--- src/rtl/clip_recorder_ctrl.sv ---
// clip_recorder_ctrl
// Record/playback sequencer for the audio clip recorder. The shared sample
// memory is split into NUM_CLIPS fixed regions of CLIP_WORDS samples each.
// A pass (record or play) runs against one region, advancing on sampleTick,
// and ends either at the region/clip boundary or on a stop press. The number
// of samples captured by the last completed record pass is kept per clip and
// bounds later playback of that clip.

module clip_recorder_ctrl #(
  parameter int NUM_CLIPS  = 2,
  parameter int CLIP_WORDS = 65536,
  parameter int ADDR_W     = 17,
  parameter int CLIP_W     = $clog2(NUM_CLIPS),
  parameter int LEN_W      = $clog2(CLIP_WORDS + 1)
) (
  input  logic                 clock,
  input  logic                 ResetB,
  input  logic [CLIP_W-1:0]    clipSel,
  input  logic                 playButton,
  input  logic                 recordButton,
  input  logic                 stopButton,
  input  logic                 loopMode,
  input  logic                 sampleTick,
  output logic                 memEn,
  output logic                 memWen,
  output logic [ADDR_W-1:0]    memAddr,
  output logic                 enableDes,
  output logic                 enableS,
  output logic [CLIP_W-1:0]    activeClip,
  output logic                 busy,
  output logic                 done,
  output logic [NUM_CLIPS-1:0] clipValid
);

  // Pass sequencing states. FINISH is a single-cycle state that carries the
  // done pulse and guarantees one idle cycle between passes.
  typedef enum logic [1:0] {
    ST_STANDBY = 2'd0,
    ST_RECORD  = 2'd1,
    ST_PLAY    = 2'd2,
    ST_FINISH  = 2'd3
  } state_e;

  // Offset of the final slot of a region, and the length of a full region.
  localparam logic [LEN_W-1:0] LAST_SLOT = LEN_W'(CLIP_WORDS - 1);
  localparam logic [LEN_W-1:0] FULL_LEN  = LEN_W'(CLIP_WORDS);

  state_e              state_q, state_d;
  logic [LEN_W-1:0]    offset_q, offset_d;
  logic [CLIP_W-1:0]   active_clip_q, active_clip_d;
  logic [LEN_W-1:0]    len_q [NUM_CLIPS];
  logic [LEN_W-1:0]    len_d [NUM_CLIPS];

  logic                play_prev_q, rec_prev_q, stop_prev_q;
  logic                play_edge, rec_edge, stop_edge;

  logic [LEN_W-1:0]    cur_len;
  logic [LEN_W-1:0]    offset_inc;
  logic                len_wr_en;
  logic [LEN_W-1:0]    len_wr_val;
  logic [ADDR_W-1:0]   pass_addr;

  // Rising-edge detection on the three buttons; levels held high act once.
  assign play_edge = playButton   & ~play_prev_q;
  assign rec_edge  = recordButton & ~rec_prev_q;
  assign stop_edge = stopButton   & ~stop_prev_q;

  assign offset_inc = offset_q + LEN_W'(1);

  // Region base plus offset; the offset never exceeds CLIP_WORDS-1, so the
  // sum stays inside the selected region.
  assign pass_addr = (ADDR_W'(active_clip_q) * ADDR_W'(CLIP_WORDS))
                   + ADDR_W'(offset_q);

  // Recorded length of the clip latched for the current pass. Compared by
  // index so a clipSel value beyond NUM_CLIPS-1 reads as an empty clip.
  always_comb begin
    cur_len = '0;
    for (int i = 0; i < NUM_CLIPS; i++) begin
      if (active_clip_q == CLIP_W'(i)) cur_len = len_q[i];
    end
  end

  // Next-state logic for the pass FSM, the sample offset and clip lengths.
  always_comb begin
    // NOTE: every variable gets a default first so no path through the case leaves it unassigned, which would infer a latch.
    state_d       = state_q;
    offset_d      = offset_q;
    active_clip_d = active_clip_q;
    len_wr_en     = 1'b0;
    len_wr_val    = '0;

    case (state_q)
      ST_STANDBY: begin
        // Play wins over record; stop has nothing to stop here.
        if (play_edge) begin
          active_clip_d = clipSel;
          offset_d      = '0;
          state_d       = ST_PLAY;
        end else if (rec_edge) begin
          active_clip_d = clipSel;
          offset_d      = '0;
          state_d       = ST_RECORD;
        end
      end

      ST_RECORD: begin
        if (stop_edge) begin
          // A tick in the same cycle is written, so it is counted.
          len_wr_en  = 1'b1;
          len_wr_val = offset_q + LEN_W'(sampleTick);
          state_d    = ST_FINISH;
        end else if (sampleTick) begin
          if (offset_q == LAST_SLOT) begin
            len_wr_en  = 1'b1;
            len_wr_val = FULL_LEN;
            state_d    = ST_FINISH;
          end else begin
            offset_d = offset_inc;
          end
        end
      end

      ST_PLAY: begin
        if (stop_edge) begin
          state_d = ST_FINISH;
        end else if (cur_len == '0) begin
          // Nothing recorded: end the pass without consuming any tick.
          state_d = ST_FINISH;
        end else if (sampleTick) begin
          if (offset_inc == cur_len) begin
            if (loopMode) offset_d = '0;
            else          state_d  = ST_FINISH;
          end else begin
            offset_d = offset_inc;
          end
        end
      end

      ST_FINISH: begin
        state_d = ST_STANDBY;
      end

      default: begin
        state_d = ST_STANDBY;
      end
    endcase

    // Only the clip of the finishing record pass is updated.
    for (int i = 0; i < NUM_CLIPS; i++) begin
      len_d[i] = len_q[i];
      if (len_wr_en && (active_clip_q == CLIP_W'(i))) len_d[i] = len_wr_val;
    end
  end

  // State, offset, active clip and button history registers.
  always_ff @(posedge clock or negedge ResetB) begin
    if (!ResetB) begin
      state_q       <= ST_STANDBY;
      offset_q      <= '0;
      active_clip_q <= '0;
      play_prev_q   <= 1'b0;
      rec_prev_q    <= 1'b0;
      stop_prev_q   <= 1'b0;
    end else begin
      // NOTE: non-blocking assignments so every register samples pre-edge values regardless of statement order.
      state_q       <= state_d;
      offset_q      <= offset_d;
      active_clip_q <= active_clip_d;
      play_prev_q   <= playButton;
      rec_prev_q    <= recordButton;
      stop_prev_q   <= stopButton;
    end
  end

  // Per-clip recorded lengths.
  always_ff @(posedge clock or negedge ResetB) begin
    if (!ResetB) begin
      // NOTE: this small array is cleared on reset on purpose: a reset must leave every clip empty, including one mid-record.
      for (int i = 0; i < NUM_CLIPS; i++) len_q[i] <= '0;
    end else begin
      for (int i = 0; i < NUM_CLIPS; i++) len_q[i] <= len_d[i];
    end
  end

  // Output decode from the registered state. The write strobe follows the
  // sample tick so the sample lands at the offset held during its cycle.
  always_comb begin
    memEn     = 1'b0;
    memWen    = 1'b0;
    memAddr   = '0;
    enableDes = 1'b0;
    enableS   = 1'b0;
    busy      = 1'b0;
    done      = 1'b0;
    case (state_q)
      ST_RECORD: begin
        memEn     = 1'b1;
        memWen    = sampleTick;
        memAddr   = pass_addr;
        enableDes = 1'b1;
        busy      = 1'b1;
      end
      ST_PLAY: begin
        memEn   = 1'b1;
        memAddr = pass_addr;
        enableS = 1'b1;
        busy    = 1'b1;
      end
      ST_FINISH: begin
        done = 1'b1;
      end
      default: begin
        memEn = 1'b0;
      end
    endcase
  end

  assign activeClip = active_clip_q;

  // A clip is valid once it holds at least one recorded sample.
  always_comb begin
    clipValid = '0;
    for (int i = 0; i < NUM_CLIPS; i++) clipValid[i] = (len_q[i] != '0);
  end

endmodule

--- config.mk ---
export PLATFORM = ihp-sg13g2
export DESIGN_NAME = clip_recorder_ctrl
export DESIGN_NICKNAME = d
export VERILOG_FILES = /design/src/rtl/clip_recorder_ctrl.sv
export SDC_FILE = /design/constraint.sdc
export NUM_CORES = 1
export LEC_CHECK = 0
export BUFFER_PORTS_ARGS = -buffer_cell sg13g2_buf_4
export CAP_MARGIN = 20
export CORE_UTILIZATION = 55
export DETAILED_ROUTE_END_ITERATION = 8
export MAX_ROUTING_LAYER = Metal4
export PLACE_DENSITY = 0.72
export SLEW_MARGIN = 20
export SYNTH_ARGS = -nofsm -noshare
export SYNTH_HDL_FRONTEND = slang
export SYNTH_SLANG_ARGS = --single-unit
--- constraint.sdc ---
create_clock -name clock -period 3.6 [get_ports clock]
set_clock_uncertainty 0.1 [all_clocks]
set_input_delay 0.9 -clock clock [delete_from_list [all_inputs] [get_ports clock]]
set_output_delay 0.9 -clock clock [all_outputs]
set_load 0.005 [all_outputs]
# Word-level counts from Yosys, hierarchy flattened
# Index checks and enable logic that the tools add are counted.
# word_totals
ff_bits,57
inputBits,8
out_inout_bits,26
elab_cells,87
# op_classes
addsub,3
n_eq_ne,18
mux,39
n_bitwise,7
reduce_logical,12
# ops
operator,n
17-bit two-way mux,16
17-bit one-hot mux with 3 select lines,1
17-bit nonzero test,2
2-bit two-way mux,10
17-bit by 1-bit adder with 17-bit output,1
17-bit by 1-bit adder with 17-bit output (second input constant),1
17-bit adder,1
17-bit by 16-bit equality test with 1-bit output (second input constant),1
17-bit equality test,1
17-bit zero test,1
2-bit inequality test (second input constant),6
3-bit inequality test (second input constant),4
4-bit inequality test (second input constant),3
1-bit two-way mux,11
9-bit AND reduction,1
2-bit one-hot mux with 4 select lines,1
6-bit AND reduction,1
2-bit equality test (second input constant),2
1-bit inverter,4
1-bit AND,3
3-bit nonzero test,1
2-bit by 1-bit equality test with 1-bit output (second input constant),1
1-bit logical AND,2
2-bit zero test,1
other kinds (3),3

# Longest topological paths before layout
# Gate-level depths: netlist (run 1).
# logic_depth
word_depth,7
mapped_depth,13
depth_no_buf,8

# Least setup slack after synthesis (run 1)
# No wires, ideal clock.
# synth_path
kind,input -> register
startpoint,input sampleTick
endpoint,register len_q[9] in the netlist's numbering
setup_ps,122
arrival_ps,1956
required_time_ps,3378
path_slack_ps,1422
stages,8
path_buffers,3
cell_sequence,buf_1 -> nand3_1 -> nor2_1 -> o21ai_1 -> or2_1 -> buf_1 -> buf_1 -> mux2_1
# synth_between
elab_chain_len,4
elab_cells_between_ends,8
cone_classes,add/sub: 1; mux: 6; reduce/logical: 1
# synth_rtl
element,line_no,rtl
"start, declared",23,"input logic sampleTick,"
"parallel branches: the longest is 4 deep, another holds 17-bit by 1-bit adder with 17-bit output",-,
"end, declared",51,logic [LEN_W-1:0] len_q [NUM_CLIPS];
# Parallel ways; which one is timed is not known.
# A chain may end at the register's enable or synchronous reset.

# Final worst setup path (run 1)
# layout_path
startpoint,register state_q[0]
endpoint,output memAddr[4]
# layout_between
elab_chain_len,3
elab_cells_between_ends,4
cone_classes,eq/ne: 2; mux: 1; reduce/logical: 1
# layout_rtl
element,line_no,rtl
"start, declared",48,"state_e state_q, state_d;"
"start signal, assigned",167,state_q <= state_d;
2-bit equality test or 2-bit by 1-bit equality test with 1-bit output (tied branches),196,case (state_q)
2-bit OR reduction (no line) (*),-,
17-bit two-way mux (*),196,
"end, declared",26,"output logic [ADDR_W-1:0] memAddr,"
# Mark *: on every way between the ends. The rest lies on a longest branch, timed or not.

==> impl_metrics.csv, run 1 <==
group,metric,value,unit
synthesis,synth_compound_area_frac,0.0871,
global_routing,antenna_found_initial,0,
worst_setup_path,critical_path.most_common_cell,"buf_1",
synthesis,synth-seq-area-share,0.376,
worst_setup_path,required,2.60,ns
worst_setup_path,worstPathArrival,1.76,ns
route,drtAntennaViolNets,0,
final_layout,instances_no_fill,542,
synthesis,synth_fp_nets,489,
placed_design,numPortBuffers,33,
clock_tree,holdBufCountCts,0,
worst_setup_path,critPathMaxStageDelay,0.40,ns
global_routing,grt-ovfl-total,0,
route,drt-pass1-iter-count,4,
status,status,"complete, but fails checks",
synthesis,syn_area_per_cell,15.5,µm²
final_layout,n_antenna_cell,0,
min_path,worstHoldPathType,"reg -> reg",
final_layout,drive_gt1_frac,0.107,
clock_tree,cts_tree,"done",
floorplan,num_io_pins,34,
sta,rsz0062_at_grt,"no",
global_routing,grt_max_degree,17,
clock_tree,postCtsSetupBuffers,0,
sta,drv_fanout,1,
clock_tree,cts_resized,0,
route,wl_per_cell,26.6,µm
worst_setup_path,path_buf_inv,3,
synthesis,synth_mux_area_frac,0.139,
worst_setup_path,slowest_stage,"nor2b_1",
route,vias,3598,
synthesis,synth_cells,481,
status,violations,"fanout limit",
worst_setup_path,path_delay_family,"simple AND/OR/NAND/NOR gates",
floorplan,die_y,151,µm
synthesis,ys.flop_type,"dfrbpq_1",
clock_tree,clk_latency,0.33,ns
final_layout,area_growth,11.3,%
route,viasPerCell,6.64,
worst_setup_path,path_max_fanout,8,
sta,setup_viol,0,
clock_tree,cts-root-buf,"buf_4",
clock_tree,cts.sinks,57,
sta,slew_violations,0,
final_layout,layout_common_cells,"dfrbpq_1, mux2_1, o21ai_1, buf_1, nor2_1",
pwr,power,3.55,mW
clock_tree,cts_max_level,4,
synthesis,synth_comb_area_leader,"simple AND/OR/NAND/NOR gates",
synthesis,syn_area,7440,µm²
global_routing,grt_use_total,0.122,
route,drc,0,
final_layout,post-route-util,0.631,
sta,fin_crit_sh,0.766,
floorplan,die_w,151,µm
worst_setup_path,crit_path_end_kind,"output port",
synthesis,synthSimpleGateAreaFrac,0.259,
sta,hold_violations,0,
synthesis,yosys_warnings,1,
worst_setup_path,cp-start-kind,"flop",
global_routing,grt_pass1_wl,23600,µm
pwr,peakVddDrop,6.99,mV
synthesis,yosysUniqueCellTypes,33,
synthesis,synth.ff_latch_count,57,
final_layout,layout_commonest_cell,"dfrbpq_1",
final_layout,final_nets,545,
clock_tree,cts_buffer_depth,2,
job,cap_violations,0,
floorplan,core_area,13100,µm²
placed_design,dpl.hpwl,11100,µm
floorplan,num_tap_cells,0,
sta,slew_headroom,0.831,
global_routing,grt_pass1_vias,3733,
placed_design,dp_cells,518,
worst_setup_path,crit_type,"reg -> out",
clock_tree,numCtsBuffers,17,
floorplan,start_util,0.567,
pwr,power_leakage,352,nW
worst_setup_path,crit_chain,"nor2b_1 > or2_1 > buf_1 > buf_1 > and2_1 > buf_4",
sta,tightest_slew,0.425,ns
route,wirelength,14400,µm
floorplan,fp-row-count,30,
placed_design,gp_congestion,0.594,
clock_tree,clk_pin_slew_worst_paths,0.03,ns
synthesis,synth_xor_area_frac,0.0722,
route,drt_iter0_markers,219,
sta,fin_tns_setup,0,ns
sta,fin_crit,2.76,ns
floorplan,dieArea,22900,µm²
sta,fmax,363,MHz
pwr,pwr_density_cell,429,nW/µm²
registers in the layout, indices dropped and copies added, names as in the netlist:
register,cells
len_q,34
offset_q,17
rec_prev_q,1
activeClip,1
stop_prev_q,1
state_q,2
play_prev_q,1
worst paths after layout:
kind                                        start                      end  slack, ns  depth (start not counted)
max in group asynchronous                  ResetB    len_q[21]$_DFFE_PN0P_       2.01                          4
max                        state_q[0]$_DFFE_PN0P_               memAddr[4]       0.84                          6
max reg2reg                activeClip$_DFFE_PN0P_  offset_q[2]$_DFFE_PN0P_       0.93                         12
min                          len_q[7]$_DFFE_PN0P_     len_q[7]$_DFFE_PN0P_       0.23                          1
min in group asynchronous                  ResetB    len_q[13]$_DFFE_PN0P_       0.69                          1
min reg2reg                  len_q[7]$_DFFE_PN0P_     len_q[7]$_DFFE_PN0P_       0.23                          1
routing by layer:
layer   up-vias  wire [µm]  GRT usage
Metal2     1681       7140      0.214
Metal4        0        484          0
Metal1     1825          -          -
Metal3       92       6800      0.145
Metal5        -          0          -
per-stage QoR:
step	hold slack (ns)	worst slack (ns)	cell area (µm²)
2_1_floorplan	0.207	1.42	7440
3_3_place_gp	0.219	1.07	7850
4_1_cts	0.231	0.797	8280
6_report	0.229	0.841	8280
5_1_grt	0.252	0.666	8280
3_5_place_dp	0.221	1.01	7850
final cells by class:
type / count / area, µm²
Sequential cell: 57 / 2790
Inverter: 8 / 43.5
Multi-Input combinational cell: 367 / 4150
Timing Repair Buffer: 86 / 864
Fill cell: 670 / 4840
Clock inverter: 7 / 38.1
Clock buffer: 17 / 392
cell usage after synthesis (all sizes together) (6+ instances only):
cell type / count / share of area
buf: 49 / 0.061
inv: 8 / 0.0059
xor2: 18 / 0.035
xnor2: 19 / 0.037
nor2: 47 / 0.046
and2: 34 / 0.041
nor4: 14 / 0.026
nand4: 12 / 0.018
nor2b: 13 / 0.016
nand3: 30 / 0.037
dfrbpq: 57 / 0.38
nand2: 21 / 0.020
o21ai: 53 / 0.065
nor3: 9 / 0.012
mux2: 55 / 0.13
a21oi: 8 / 0.011
nand2b: 6 / 0.0073
cell families (layout without fill, tap and decap cells):
kind of cell | count (synthesis) | count (layout)
and+or+nand+nor | 207 | 207
muxes | 56 | 56
xor gates and xnor gates | 37 | 37
DFF | 57 | 57
buffers and inverters | 57 | 118
AOI/OAI and AO/OA | 67 | 67
report_power, final:
part / internal (mW) / switching (mW)
clock: 0.340 / 0.194
combinational: 0.824 / 0.784
sequential: 1.23 / 0.179
total: 2.39 / 1.16
Power figures use the tool's default switching activity.
==> inputs of run 2 (changes only) <==
--- a/config.mk
+++ b/config.mk
@@ -5,12 +5,13 @@
 export SDC_FILE = /design/constraint.sdc
 export NUM_CORES = 1
 export LEC_CHECK = 0
+export ABC_AREA = 1
 export BUFFER_PORTS_ARGS = -buffer_cell sg13g2_buf_4
 export CAP_MARGIN = 20
 export CORE_UTILIZATION = 55
 export DETAILED_ROUTE_END_ITERATION = 8
 export MAX_ROUTING_LAYER = Metal4
-export PLACE_DENSITY = 0.72
+export PLACE_DENSITY = 0.75
 export SLEW_MARGIN = 20
 export SYNTH_ARGS = -nofsm -noshare
 export SYNTH_HDL_FRONTEND = slang
==> constraint.sdc (replaced) <==
create_clock -name clock -period 2.4 [get_ports clock]
set_clock_uncertainty 0.1 [all_clocks]
set_input_delay 0.6 -clock clock [delete_from_list [all_inputs] [get_ports clock]]
set_output_delay 0.6 -clock clock [all_outputs]
set_load 0.005 [all_outputs]
==> impl_metrics.csv, run 2 <==
group,metric,value,unit
global_routing,grt_pass1_vias,3853,
floorplan,core_area,13000,µm²
route,drt-pass1-iter-count,4,
floorplan,num_tap_cells,0,
synthesis,syn_area_per_cell,13.2,µm²
status,violations,"fanout limit",
worst_setup_path,crit_type,"reg -> reg",
sta,drv_fanout,1,
route,vias,3846,
route,top_layer_used,"Metal4",
floorplan,num_io_pins,34,
synthesis,synthDominantCellAreaShare,0.381,
route,wirelength,15000,µm
sta,setup_viol,0,
sta,fin_crit_sh,0.941,
global_routing,antenna_found_initial,0,
final_layout,post-route-util,0.632,
clock_tree,cts.sinks,57,
route,drc,0,
status,status,"complete, but fails checks",
synthesis,synth-seq-area-share,0.381,
global_routing,grt_use_total,0.133,
pwr,power.sequential.fraction,0.450,
placed_design,placed_area,7750,µm²
worst_setup_path,required,2.52,ns
synthesis,yosys_warnings,1,
synthesis,synth_cells,555,
route,viasPerCell,6.10,
worst_setup_path,cp-start-kind,"flop",
synthesis,ys.flop_type,"dfrbpq_1",
final_layout,largest_register_ffs,34,
clock_tree,numCtsBuffers,17,
sta,fmax,443,MHz
pwr,pwr_density_cell,422,nW/µm²
worst_setup_path,path_max_fanout,8,
clock_tree,cts_buffer_depth,2,
final_layout,layout_commonest_cell,"nand2_1",
floorplan,die_y,150,µm
synthesis,synthTopCellsByArea,"dfrbpq_1, nand2_1, nor2_1",
sta,fin_crit,2.26,ns
final_layout,drive_gt1_frac,0.154,
placed_design,gp_congestion,0.679,
synthesis,yosysUniqueCellTypes,28,
placed_design,numPortBuffers,33,
final_layout,postLayoutCellArea,8230,µm²
route,drtAntennaViolNets,0,
pwr,peakVddDrop,4.92,mV
synthesis,synth.ff_latch_count,57,
route,drt-metal2-wl,7350,µm
pwr,p_comb_frac,0.316,
final_layout,largest-register,"len_q",
final_layout,layout_common_cells,"nand2_1, inv_1, nor2_1",
global_routing,grt_pass1_wl,24200,µm
sta,slew_violations,0,
synthesis,synth_fp_nets,563,
pwr,power_frac_clock,0.233,
pwr,p_sw,1.04,mW
sta,fin_tns_setup,0,ns
floorplan,start_util,0.563,
synthesis,netlist.top_cell.by_area,"dfrbpq_1",
global_routing,grt-ovfl-total,0,
worst_setup_path,worstPathArrival,2.38,ns
sta,tightest_slew,0.325,ns
min_path,worstHoldPathType,"reg -> reg",
final_layout,n_antenna_cell,0,
route,drt_iter0_markers,281,
route,dr_wl_metal4,880,µm
final_layout,area_growth,12.3,%
floorplan,die_w,150,µm
pwr,power.internal,2.43,mW
clock_tree,clk_pin_slew_worst_paths,0.03,ns
pwr,sw_frac_of_total,0.299,
sta,hold_violations,0,
final_layout,top_regs,"len_q (34), offset_q (17), state_q (2)",
synthesis,synth_common_cells,"nand2_1, inv_1, nor2_1",
clock_tree,cts_tree,"done",
synthesis,syn_area,7330,µm²
route,wl_per_cell,23.8,µm
floorplan,dieArea,22600,µm²
global_routing,grt_max_degree,17,
pwr,power_leakage,339,nW
floorplan,fp-row-count,30,
synthesis,post-synth-top-count-cell,"nand2_1",
job,cap_violations,0,
clock_tree,cts-root-buf,"buf_4",
sta,slew_headroom,0.870,
worst_setup_path,crit_path_end_kind,"flop",
placed_design,dpl.hpwl,12000,µm
pwr,power,3.47,mW
clock_tree,cts_max_level,4,
clock_tree,clk_latency,0.33,ns
final_layout,final_nets,634,
route,metal3_length,6750,µm
## run 2: cell types whose count changed in the layout (fill, tap and decap cells not counted), moves of 16 or more
cell,before,now
nor3_1,8,30
nand2_2,0,27
nand2_1,21,113
and2_1,34,2
mux2_1,55,22
inv_1,15,79
buf_1,53,37
o21ai_1,53,27
xor2_1,18,2
## run 2: worst paths after layout
check	from	end	slack, ns	depth (start not counted)
worst max-delay path	offset_q[1]$_DFFE_PN0P_	offset_q[14]$_DFFE_PN0P_	0.14	14
worst min-delay path	offset_q[11]$_DFFE_PN0P_	offset_q[11]$_DFFE_PN0P_	0.20	2
worst max register to register	offset_q[1]$_DFFE_PN0P_	offset_q[14]$_DFFE_PN0P_	0.14	14
worst min register to register	offset_q[11]$_DFFE_PN0P_	offset_q[11]$_DFFE_PN0P_	0.20	2
max in group asynchronous	ResetB	len_q[21]$_DFFE_PN0P_	1.21	4
min in group asynchronous	ResetB	len_q[29]$_DFFE_PN0P_	0.57	2
## run 2: cell families after synthesis
logic type,synth area share
multiplexers,0.0545
AO/OA/AOI/OAI,0.0562
XOR/XNOR,0.0376
flip-flops,0.381
AND/OR/NAND/NOR,0.361
buffers and inverters,0.110
## run 2: cell type report
type	instances	area (µm²)
clock buffers	17	392
clock inverters	7	38.1
fillers	715	4780
inverters	72	392
multi-input cells	398	3730
flip-flops and latches	57	2790
repair buffers	80	878
## run 2: per-stage QoR
step	hold slack (ns)	std cells	setup slack (ns)
detailed placement	0.200	602	0.0968
CTS	0.209	626	0.0825
global placement	0.197	602	0.232
finish	0.205	631	0.142
global route	0.223	631	-0.0200
floorplan	0.176	555	0.508
## run 2: power groups by stage
stage	Sequential [mW]	Clock (mW)	Combinational, mW
after CTS	1.56	0.826	1.09
after detailed placement	1.57	0	1.08
after global routing	1.58	0.876	1.22
after global placement	1.57	0	1.07
final	1.56	0.810	1.10
after floorplan	1.54	0	0.851
## run 2: metal layers
| layer | global-route usage | vias up |
|---|---|---|
| Metal5 | - | - |
| Metal4 | 0.00122 | 0 |
| Metal3 | 0.154 | 148 |
| Metal2 | 0.237 | 1728 |
| Metal1 | - | 1970 |
## run 2: what timing repair did
action | in CTS | in global routing
setup buffers | 0 | 5
hold buffers | 0 | 0
endpoints found under the setup margin | 0 | 42
gates resized for setup | 0 | 3
## run 2: critical path, stage by stage, from the launching register on
cell and delay (ns):
dfrbpq_1 0.26, nand2_2 0.13, nor2_2 0.12, buf_2 0.11, nand3_1 0.09, buf_4 0.11, nor2b_2 0.11, xnor2_1 0.17
xnor2_1 0.17, nand3_1 0.14, nor3_2 0.23, buf_2 0.19, nor3_1 0.07, nand3_1 0.07, nand2_2 0.06
